File: src/rtl/write_back_unit_p.sv
// write_back_unit_p: registered MEM/WB write-back stage.
//   Picks one of four result sources (ALU, extended load data, PC+4, immediate) and registers
//   it together with the destination register and write enable. A stall holds the stage, a
//   flush turns the held entry into a bubble, and a saturating counter counts retired
//   instructions.
// Ports:
//   clk, reset              clock (rising edge), asynchronous active-high reset
//   stall, flush            hold stage / replace captured entry with a bubble (flush wins)
//   in_valid, WBSel, WR, RD memory-stage bundle control
//   LdMode                  load extension: 001 sb, 010 ub, 011 sh, 100 uh, others full word
//   ALU_result, MEM_Data,   result sources; ALU_result low bits also give the load byte offset
//   PC_plus, Imm
//   WBData, RD_out, WR_out  registered register-file write port
//   wb_valid, retired       stage holds a real instruction / saturating retired count
module write_back_unit_p #(
  parameter int unsigned DATA_W   = 32,
  parameter int unsigned REG_AW   = 4,
  parameter int unsigned ZERO_REG = 1,
  parameter int unsigned CNT_W    = 16
) (
  input  logic              clk,
  input  logic              reset,
  input  logic              stall,
  input  logic              flush,
  input  logic              in_valid,
  input  logic [1:0]        WBSel,
  input  logic              WR,
  input  logic [REG_AW-1:0] RD,
  input  logic [2:0]        LdMode,
  input  logic [DATA_W-1:0] ALU_result,
  input  logic [DATA_W-1:0] MEM_Data,
  input  logic [DATA_W-1:0] PC_plus,
  input  logic [DATA_W-1:0] Imm,
  output logic [DATA_W-1:0] WBData,
  output logic [REG_AW-1:0] RD_out,
  output logic              WR_out,
  output logic              wb_valid,
  output logic [CNT_W-1:0]  retired
);

  localparam int unsigned OffW = $clog2(DATA_W / 8);

  logic [OffW-1:0]   off;
  logic [OffW-1:0]   half_off;
  logic [DATA_W-1:0] byte_sh;
  logic [DATA_W-1:0] half_sh;
  logic [7:0]        byte_val;
  logic [15:0]       half_val;
  logic [DATA_W-1:0] load_val;
  logic [DATA_W-1:0] sel_val;
  logic              wr_next;
  logic              capture;

  always_comb begin
    off      = ALU_result[OffW-1:0];
    half_off = {off[OffW-1:1], 1'b0};
    // Little-endian lanes: shift the addressed lane down to bit 0.
    byte_sh  = MEM_Data >> {off, 3'b000};
    half_sh  = MEM_Data >> {half_off, 3'b000};
    byte_val = byte_sh[7:0];
    half_val = half_sh[15:0];

    load_val = MEM_Data;
    case (LdMode)
      3'b001:  load_val = {{(DATA_W - 8){byte_val[7]}}, byte_val};
      3'b010:  load_val = {{(DATA_W - 8){1'b0}}, byte_val};
      3'b011:  load_val = {{(DATA_W - 16){half_val[15]}}, half_val};
      3'b100:  load_val = {{(DATA_W - 16){1'b0}}, half_val};
      default: load_val = MEM_Data;
    endcase

    sel_val = ALU_result;
    unique case (WBSel)
      2'd0: sel_val = ALU_result;
      2'd1: sel_val = load_val;
      2'd2: sel_val = PC_plus;
      2'd3: sel_val = Imm;
      default: sel_val = ALU_result;
    endcase

    wr_next = in_valid & WR & ~((ZERO_REG != 0) && (RD == '0));
    capture = ~flush & ~stall;
  end

  always_ff @(posedge clk or posedge reset) begin
    if (reset) begin
      WBData   <= '0;
      RD_out   <= '0;
      WR_out   <= 1'b0;
      wb_valid <= 1'b0;
      retired  <= '0;
    end else if (flush) begin
      // Bubble: kill the write but keep data/address visible.
      WR_out   <= 1'b0;
      wb_valid <= 1'b0;
    end else if (capture) begin
      WBData   <= sel_val;
      RD_out   <= RD;
      WR_out   <= wr_next;
      wb_valid <= in_valid;
      if (in_valid && (retired != '1)) begin
        retired <= retired + 1'b1;
      end
    end
  end

endmodule

File: config.mk
export PLATFORM = ihp-sg13g2
export DESIGN_NAME = write_back_unit_p
export DESIGN_NICKNAME = d
export VERILOG_FILES = /design/src/rtl/write_back_unit_p.sv
export SDC_FILE = /design/constraint.sdc
export NUM_CORES = 1
export LEC_CHECK = 0
export BUFFER_PORTS_ARGS = -buffer_cell sg13g2_buf_2
export CORE_ASPECT_RATIO = 0.5
export CORE_MARGIN = 20
export CORE_UTILIZATION = 40
export CTS_BUF_LIST = sg13g2_buf_4 sg13g2_buf_8
export CTS_CLUSTER_DIAMETER = 150
export DETAILED_ROUTE_END_ITERATION = 12
export PLACE_DENSITY = 0.75
export SLEW_MARGIN = 0
export SYNTH_ARGS = -nofsm -noshare
export SYNTH_HDL_FRONTEND = slang
export SYNTH_SLANG_ARGS = --single-unit
File: constraint.sdc
create_clock -name clk -period 1.8 [get_ports clk]
set_input_delay 0.09 -clock clk [delete_from_list [all_inputs] [get_ports clk]]
set_output_delay 0.09 -clock clk [all_outputs]
set_load 0.005 [all_outputs]
Word-level counts from Yosys, hierarchy flattened
Cells that the tools add are included.
- add/subtract/negate cells: 1
- multiply operators: 0
- divide/modulo/power cells: 0
- magnitude comparators: 0
- equal/unequal tests: 8
- shifts and indexed selects: 2
- muxes and demuxes: 6
- bitwise operators: 6
- reductions and logical operators: 6
- operators by type and width (kind ; number):
    32-bit one-hot mux with 4 select lines ; 2
    32-bit by 5-bit >> shifter with 16-bit output ; 1
    32-bit by 5-bit >> shifter with 8-bit output ; 1
    16-bit by 1-bit adder with 16-bit output, second input constant ; 1
    16-bit inequality test, second input constant ; 1
    3-bit by 2-bit == test with 1-bit output, second input constant ; 2
    2-bit == test, second input constant ; 2
    4-bit logical NOT ; 1
    1-bit two-way mux ; 4
    1-bit bitwise AND ; 3
    3-bit by 1-bit == test with 1-bit output, second input constant ; 1
    3-bit == test, second input constant ; 1
    1-bit inverter ; 3
    3-bit AND reduction ; 1
    2-bit by 1-bit == test with 1-bit output, second input constant ; 1
    2-bit logical NOT ; 1
    2-bit AND reduction ; 1
    2-bit nonzero test ; 1
    1-bit logical AND ; 1
- register bits after elaboration: 54
- bits in latches: 0
- RAM bits: 0
- memory bits (read-only): 0
- output and inout port bits: 54
- word-level logic and storage cells: 34
- memories: 0

Depth between registers and ports, before layout
Gate-level depths: netlist of the first run.
- depth after elaboration: 5
- mapped depth: 8
- depth with buffers taken out: 5

Worst setup path after synthesis of the first run
OpenSTA, ideal clock, no wires.
- path type: flip-flop to flip-flop
- start: register retired[5]
- end: register retired[9]
- setup time: 0.123 ns
- data arrival time: 0.954 ns
- setup slack: 0.723 ns
- cell stages (with the launch flop): 6
- cells stage by stage: dfrbpq_1 -> buf_8 -> nand4_1 -> nor3_1 -> nand4_1 -> xnor2_1
- cells in the longest elaborated chain, start to end: 3
- elaborated cells on any way between the ends: 4
- ends and longest elaborated chain (element ; line ; source):
    from (decl) ; 38 ; output logic [CNT_W-1:0] retired
    from (signal assigned) ; 102 ; retired <= retired + 1'b1;
    parallel branches: the longest is 3 deep, another holds 16-bit by 1-bit adder with 16-bit output ; -- ;
Parallel ways; which one is timed is not known.
A chain may end at the register's enable or synchronous reset.

Worst setup path in the final report of the first run
- start: input LdMode[1]
- end: register WBData[0]
- cells in the longest elaborated chain, start to end: 3
- elaborated cells on any way between the ends: 6
- ends and longest elaborated chain (element ; line ; source):
    from (decl) ; 29 ; input logic [2:0] LdMode,
    3-bit == test (tied with other cells) ; 64 ; case (LdMode)
    32-bit one-hot mux with 4 select lines * ; 64 ;
    32-bit one-hot mux with 4 select lines * ; 73 ; unique case (WBSel)
    to (signal assigned) ; 97 ; WBData <= sel_val;
    to (decl) ; 34 ; output logic [DATA_W-1:0] WBData,
Mark *: on every way between the ends. The rest lies on a longest branch, timed or not.

==> results.toml, run 1 <==
[cts]
cts-root-buf = "buf_8"
cts_made_buffers = 9
cts_tree = "built"
clkLatencyLatePin_ps = 180
numClockSinks = 54
postCtsHoldBufs = 0
clk_pin_slew_ps = 30
htree_levels = 3
cts_resized = 0
cts_max_path_buffers = 2
cts_setup_buffers = 0

[timing]
fmax_mhz = 810.8
slew_viol_final = 0
max_slew_margin_pct = 78.59
hold_viol_final = 0
fin_tns_setup_ps = 0
finalSetupViolCount = 0
fanout_violations = 0
min_period_ps = 1233
tightest_slew_ps = 537.0
rsz0062_at_grt = "false"
fin_crit_sh_pct = 68.52
skew_ps = 1.885

[detailed_routing]
dr_wl_metal4_microns = 619
drt_iter0_markers = 272
via_per_inst = 6.352
vias = 4218
wirelength_microns = 20340
dr.pass1.iters = 4
metal3_length_microns = 7601
wl_per_cell_microns = 30.63
route.detailed.drc = 0
top_layer = "Metal4"
drtAntennaViolNets = 0
wl_metal2_microns = 12110

[synth]
synth-main-ff-cell = "dfrbpq_1"
yosysSeqAreaShare_pct = 38.67
syn_nets = 584
syn_area_sq_mm = 0.006842
avgSynthCellArea_sq_um = 15.51
netlist_instances = 441
synth-warning-count = 1
ys_seq_elements = 54
ys_types = 33

[global_routing]
grt_max_degree = 9
antenna_found_initial = 0
grt_pass1_vias = 4253
grt_overflow = 0
grt_usage_pct = 8.904
grt_pass1_wl_microns = 30230

[floorplanning]
fp.dieH_microns = 132.5
die_w_microns = 225.0
num_tap_cells = 0
die_area_sq_mm = 0.02980
num_io_pins = 197
initial_utilization_pct = 42.59
num_rows = 23
core_sq_mm = 0.01607

[setup_path]
crit_type = "input pin to register"
crit_fanout = 8
path_delay_family = "compound AO/OA/AOI/OAI gates"
cp_slowest_cell = "a221oi_1"
crit_path_end_kind = "register"
worstSetupStartpointType = "input pin"
cpMostUsedCell = "a221oi_1"
cp_data_required_time_ps = 1830
arrival_ps = 1260
max_stage_delay_ps = 470
path_cells = "buf_2 > buf_1 > or2_1 > a221oi_1 > a221oi_1 > a221oi_1"
worst-path-buf-inv = 2

[placed_design]
hpwlAfterDp_microns = 17500
gp_congestion = 0.5286
port_buffers = 196
dpl-instance-area_sq_mm = 0.008640

[cells_and_area]
n_antenna_cell = 0
nets = 807
drive_gt1_share_pct = 31.78
area.growth.synth_to_final_pct = 29.54
seq_area_sq_mm = 0.002645
fillers = 958
multi_input_area_sq_mm = 0.003645
final_area_sq_mm = 0.008863

[status]
status = "completed"

[worst_hold_path]
hp-class = "input pin to register"

[job]
maxCapViolCount = 0

[pwr]
ir_drop_uv = 6287
leakagePower_nw = 491.7
p_per_area_mw_per_mm2 = 370.5
-- logic make-up after synthesis --
group / after synthesis / synth area share (%)
XOR/XNOR: 5 / 1.061
flip-flops: 54 / 38.67
AND/OR/NAND/NOR: 126 / 16.79
AO/OA/AOI/OAI: 139 / 23.19
buffers and inverters: 72 / 8.063
multiplexers: 45 / 12.23
-- final cells by class --
cell class	instances	share of cell area, %
multi-input combinational	315	41.13
sequential	54	29.85
timing repair buffer	245	24.09
inverter	39	2.416
clock buffer	9	2.395
clock inverter	2	0.1228
-- through the flow --
step	utilization (%)	std cells	power (mW)	setup WS (ps)	hold slack (ps)
CTS	55.17	664	3.296	572.2	26.25
finish	55.17	664	3.284	566.6	41.95
global placement	53.78	653	2.613	476.6	226.4
floorplan	-	441	2.281	556.4	142.7
detailed placement	53.78	653	2.631	379.3	226.2
global route	55.17	664	3.422	439.2	32.77
-- cells in the mapped netlist (2+ instances only) --
cell	n	area [sq um]
and2_1	16	145.2
or2_1	4	36.29
buf_1	17	123.4
a22oi_1	33	358.0
nor2b_1	7	63.50
mux2_1	44	798.3
nand2_1	21	152.4
nor4_1	2	21.77
nand4_1	13	141.5
a21oi_1	26	235.9
nand3_1	13	117.9
buf_8	4	94.35
nor2_2	2	21.77
nor2_1	25	181.4
xnor2_1	4	58.06
a221oi_1	41	595.1
nor4_2	2	43.55
buf_4	2	29.03
o21ai_1	27	244.9
inv_1	38	206.8
nand2b_1	11	99.79
buf_2	10	90.72
and3_1	4	50.80
dfrbpq_1	54	2645
nor3_1	2	18.14
a21o_1	12	152.4
-- sequential cells by signal, summed over array words and instances, names as in the netlist --
name and flops:
retired 16, WR_out 1, WBData 32, wb_valid 1, RD_out 4
-- metal layers --
metal / vias to the layer above / track usage [%]
Metal3: 123 / 12.26
Metal4: 0 / 0
Metal1: 2121 / -
Metal5: - / 0
Metal2: 1974 / 24.97
-- placed cells by master, fill, tap and decap left out, types with 2 or more instances in the layout --
master    instances
nor4_2            2
buf_8             9
a22oi_1          33
xnor2_1           4
a221oi_1         41
nand2_1          21
dfrbpq_1         54
inv_1            40
a21oi_1          26
nand3_1          13
o21ai_1          27
nor2_1           25
nor3_1            2
mux2_1           44
nor2b_1           7
nand4_1          13
nor2_2            2
nand2b_1         11
buf_1            48
and2_1           16
and3_1            4
nor4_1            2
buf_2           197
a21o_1           12
or2_1             4
-- report_power, final --
| part | switching [mW] | internal [mW] |
|---|---|---|
| clock network | 0.298 | 0.372 |
| logic | 0.333 | 0.349 |
| registers | 0.0876 | 1.84 |
| total | 0.719 | 2.56 |
-- final timing paths --
kind | start | end | slack [ps] | cells after the start
setup / recovery | LdMode[1] | WBData[0] | 570 | 6
setup reg to reg | retired[5] | retired[14] | 620 | 5
min in group asynchronous | reset | WBData[19] | 290 | 3
hold reg to reg | wb_valid | wb_valid | 300 | 2
max in group asynchronous | reset | WBData[14] | 1160 | 4
hold / removal | flush | wb_valid | 40 | 2
No activity file was read; power rests on OpenSTA's default activity.
==> run 2, diff against run 1 <==
PLACE_DENSITY = 0.78   (was 0.75)
clock period = 1.1 ns   (was 1.8 ns; I/O delays follow)
==> results.toml, run 2 (same netlist as run 1, synthesis figures left out) <==
[cells_and_area]
nets = 849
layout_commonest_cell = "buf_2"
n_antenna_cell = 0
multi_input_area_sq_mm = 0.003660
seq_area_sq_mm = 0.002645
fillers = 912
final_area_sq_mm = 0.009388
drive_gt1_share_pct = 34.70
final_cell_mix = "buf_2, buf_1, dfrbpq_1, mux2_1, a221oi_1"
fin_util_pct = 58.43
largest_reg_flops = 32
area.growth.synth_to_final_pct = 37.21
top_regs = "WBData (32), retired (16), RD_out (4)"
largest_register = "WBData"

[cts]
cts_made_buffers = 9
cts-root-buf = "buf_8"
postCtsHoldBufs = 0
numClockSinks = 54
htree_levels = 3
cts_max_path_buffers = 2
clkLatencyLatePin_ps = 180
clk_pin_slew_ps = 30
cts_tree = "built"

[setup_path]
crit_type = "register to register"
regToRegEndpoint = "retired[15]"
arrival_ps = 1180
rr_startpoint = "retired[6]"
crit_path_end_kind = "register"
r2r_setup_slack_ps = -10
crit_fanout = 5
worstSetupStartpointType = "register"
crit_path_start = "retired[6]"
crit_path_end = "retired[15]"
cp_data_required_time_ps = 1160
r2r_cells = 5

[floorplanning]
die_area_sq_mm = 0.02980
die_w_microns = 225.0
num_io_pins = 197
num_tap_cells = 0
fp.dieH_microns = 132.5
initial_utilization_pct = 42.59
core_sq_mm = 0.01607
num_rows = 23

[pwr]
power_mw = 5.490
ir_drop_uv = 18950
p_per_area_mw_per_mm2 = 584.8
leakagePower_nw = 472.6

[placed_design]
dpl-instance-area_sq_mm = 0.009110
hpwlAfterDp_microns = 18020
gp_congestion = 0.5241
port_buffers = 196
dp_slack_ps = 5.510

[timing]
rsz0062_at_grt = "true"
finalSetupViolCount = 4
fmax_mhz = 897.9
skew_ps = 1.168
max_slew_margin_pct = 87.50
fin_tns_setup_ps = -32.54
tightest_slew_ps = 313.4
hold_viol_final = 0
min_period_ps = 1114
slew_viol_final = 0
fin_crit_sh_pct = 101.2
fanout_violations = 0
worst_slack_ps = -13.71

[global_routing]
grt_pass1_vias = 4416
antenna_found_initial = 0
grt_usage_pct = 9.183
grt_pass1_wl_microns = 31110
grt_overflow = 0
grt_max_degree = 9

[detailed_routing]
route.detailed.drc = 0
wl_per_cell_microns = 29.96
vias = 4342
dr.pass1.iters = 5
drtAntennaViolNets = 0
drt_iter0_markers = 289
via_per_inst = 6.150
wirelength_microns = 21150

[status]
status = "finished with violations"
violations = "setup timing"

[job]
maxCapViolCount = 0

[worst_hold_path]
hp-class = "input pin to register"
==> run 2: cell types whose count changed in the layout (fill, tap and decap cells not counted), moves of 6 or more <==
cell	change
buf_8	+8
buf_4	+6
buf_2	+16
buf_1	+12
==> run 2: metal layers <==
layer,GRT usage [%],wire [microns],up-vias
Metal4,0.3889,1070,0
Metal5,0,0,-
Metal3,12.55,7772,186
Metal2,25.49,12310,1947
Metal1,-,-,2209
==> run 2: timing repair <==
item,4_1_cts,5_1_grt
setup buffers,0,5
gates cloned,0,0
pin swaps,0,9
setup endpoints to repair,2,14
gates resized for setup,1,3
hold endpoints to repair,0,0
==> run 2: how the worst min path moves through the flow <==
| stage | startpoint | slack (ps) | to | cells after the start |
|---|---|---|---|---|
| global placement | flush | 190 | wb_valid | 2 |
| finish | flush | 10 | wb_valid | 2 |
| floorplan | flush | 110 | wb_valid | 1 |
| CTS | flush | 1 | wb_valid | 2 |
| detailed placement | flush | 200 | wb_valid | 2 |
| global route | flush | 2 | wb_valid | 2 |
==> run 2: critical path, cell delays in order (launching register included) <==
cell and delay [ps]:
dfrbpq_1 180, nand4_1 180, buf_2 130, nor4_2 200
nor2b_2 190, a21o_1 110
==> run 2: layout make-up <==
cell class | instances | share of cell area, %
sequential | 54 | 28.18
clock inverter | 2 | 0.1160
multi-input combinational | 315 | 38.98
inverter | 39 | 2.300
timing repair buffer | 287 | 28.16
clock buffer | 9 | 2.261
==> run 2: stage by stage <==
stage / hold WS, ps / cells
5_1_grt: 1.807 / 706
2_1_floorplan: 107.7 / 441
3_3_place_gp: 191.7 / 691
4_1_cts: 1.439 / 702
3_5_place_dp: 195.4 / 691
6_report: 14.16 / 706
==> run 2: report_power, final <==
group	switching, mW	internal [mW]	total, mW
Sequential	0.0946	3.02	3.11
Clock	0.474	0.608	1.08
Combinational	0.635	0.662	1.30
==> run 3, diff against run 2 <==
PLACE_DENSITY = default   (was 0.78)
PLACE_DENSITY_LB_ADDON = 0.08   (was default)
==> results.toml, run 3 (same netlist as run 1, synthesis figures left out) <==
[status]
status = "completed"

[cts]
cts_max_path_buffers = 2
cts-root-buf = "buf_8"
cts_tree = "built"
htree_levels = 3
clk_pin_slew_ps = 30
cts_made_buffers = 9
numClockSinks = 54
clkLatencyLatePin_ps = 180

[detailed_routing]
wirelength_microns = 21260
wl_per_cell_microns = 30.20
wl_metal2_microns = 12180
via_per_inst = 5.974
top_layer = "Metal4"
metal3_length_microns = 8538
drtAntennaViolNets = 0
dr_wl_metal4_microns = 535
drt_iter0_markers = 295
vias = 4206
dr.pass1.iters = 5
route.detailed.drc = 0

[cells_and_area]
n_antenna_cell = 0
largest_reg_flops = 32
final_cell_mix = "buf_2, buf_1, dfrbpq_1, mux2_1, a221oi_1"
nets = 847
fin_util_pct = 57.79
drive_gt1_share_pct = 33.52
layout_commonest_cell = "buf_2"
fillers = 947
fin_cells = 704
area.growth.synth_to_final_pct = 35.69
top_regs = "WBData (32), retired (16), RD_out (4)"
largest_register = "WBData"

[timing]
tightest_slew_ps = 326.0
fmax_mhz = 939.2
slew_viol_final = 0
fin_tns_setup_ps = 0
skew_ps = 2.870
hold_ws_ps = 15.57
min_period_ps = 1065
fin_crit_sh_pct = 96.80
max_slew_margin_pct = 87.00
hold_viol_final = 0
finalSetupViolCount = 0
rsz0062_at_grt = "true"
fanout_violations = 0

[pwr]
p_per_area_mw_per_mm2 = 592.8
ir_drop_uv = 12210
leakagePower_nw = 472.9

[global_routing]
grt_max_degree = 9
grt_pass1_wl_microns = 31870
antenna_found_initial = 0
grt_usage_pct = 9.352
grt_overflow = 0
grt_pass1_vias = 4466

[floorplanning]
core_sq_mm = 0.01607
initial_utilization_pct = 42.59
die_area_sq_mm = 0.02980
fp.dieH_microns = 132.5
num_rows = 23
num_tap_cells = 0
num_io_pins = 197
die_w_microns = 225.0

[setup_path]
crit_type = "register to register"
crit_fanout = 5
max_stage_delay_ps = 270
cp_data_required_time_ps = 1160
arrival_ps = 1130
path_cells = "nand4_1 > nor4_2 > nor2b_2 > a21o_1"
worstSetupStartpointType = "register"
crit_path_end_kind = "register"
r2r_setup_slack_ps = 40
cp_slowest_cell = "nor4_2"

[worst_hold_path]
hp-class = "input pin to register"

[job]
maxCapViolCount = 0

[placed_design]
gp_congestion = 0.5617
hpwlAfterDp_microns = 18090
port_buffers = 196
dpl.cell_count = 690
run 3: cell types whose count changed in the layout (fill, tap and decap cells not counted):
| cell | before | now |
|---|---|---|
| buf_1 | 60 | 65 |
| buf_4 | 6 | 2 |
| buf_8 | 17 | 13 |
| dlygate4sd3_1 | 0 | 1 |
| nor2_1 | 24 | 25 |
| nor2_2 | 3 | 2 |
run 3: final timing paths:
| check | startpoint | to | cells past startpoint |
|---|---|---|---|
| max reg2reg | retired[7] | retired[15] | 4 |
| max in group asynchronous | reset | retired[14] | 4 |
| min in group asynchronous | reset | retired[6] | 2 |
| max | retired[7] | retired[15] | 4 |
| min reg2reg | WBData[17] | WBData[17] | 2 |
| min | flush | WR_out | 2 |
run 3: repair_timing:
action                                  4_1_cts  5_1_grt
endpoints found under the hold margin         1        0
setup buffers                                 0        2
gates resized for setup                       1        2
hold buffers                                  1        0
pin swaps                                     1        4
endpoints found under the setup margin        1       12
run 3: critical path, delay by kind of cell (launching register included):
family	cells	cell delay, ps
simple gates	3	660
compound gates	1	120
flops	1	180
run 3: final cells by class:
| class | count | area [sq um] | share of cell area, % |
|---|---|---|---|
| Clock buffer | 9 | 212.3 | 2.286 |
| Sequential cell | 54 | 2645 | 28.49 |
| Timing Repair Buffer | 285 | 2544 | 27.40 |
| Multi-Input combinational cell | 315 | 3656 | 39.38 |
| Clock inverter | 2 | 10.89 | 0.1173 |
| Inverter | 39 | 215.9 | 2.326 |
run 3: where the power goes:
group / switching [mW] / total (mW) / internal (mW)
Combinational: 0.631 / 1.28 / 0.645
Sequential: 0.0951 / 3.11 / 3.01
Clock: 0.509 / 1.12 / 0.609
Total: 1.23 / 5.50 / 4.27
run 3: per-layer routing:
| metal | vias up | global-route usage, % |
|---|---|---|
| Metal1 | 2199 | - |
| Metal2 | 1907 | 24.55 |
| Metal3 | 100 | 14.15 |
| Metal4 | 0 | 0 |
| Metal5 | - | 0 |
run 3: stage by stage:
step	worst slack [ps]	total power [mW]	area, sq um
after floorplan	22.81	3.730	6844
after global placement	-22.17	4.384	9018
after detailed placement	-36.55	4.403	9018
after CTS	14.03	5.533	9261
after global routing	-32.77	5.749	9284
final	35.25	5.504	9284
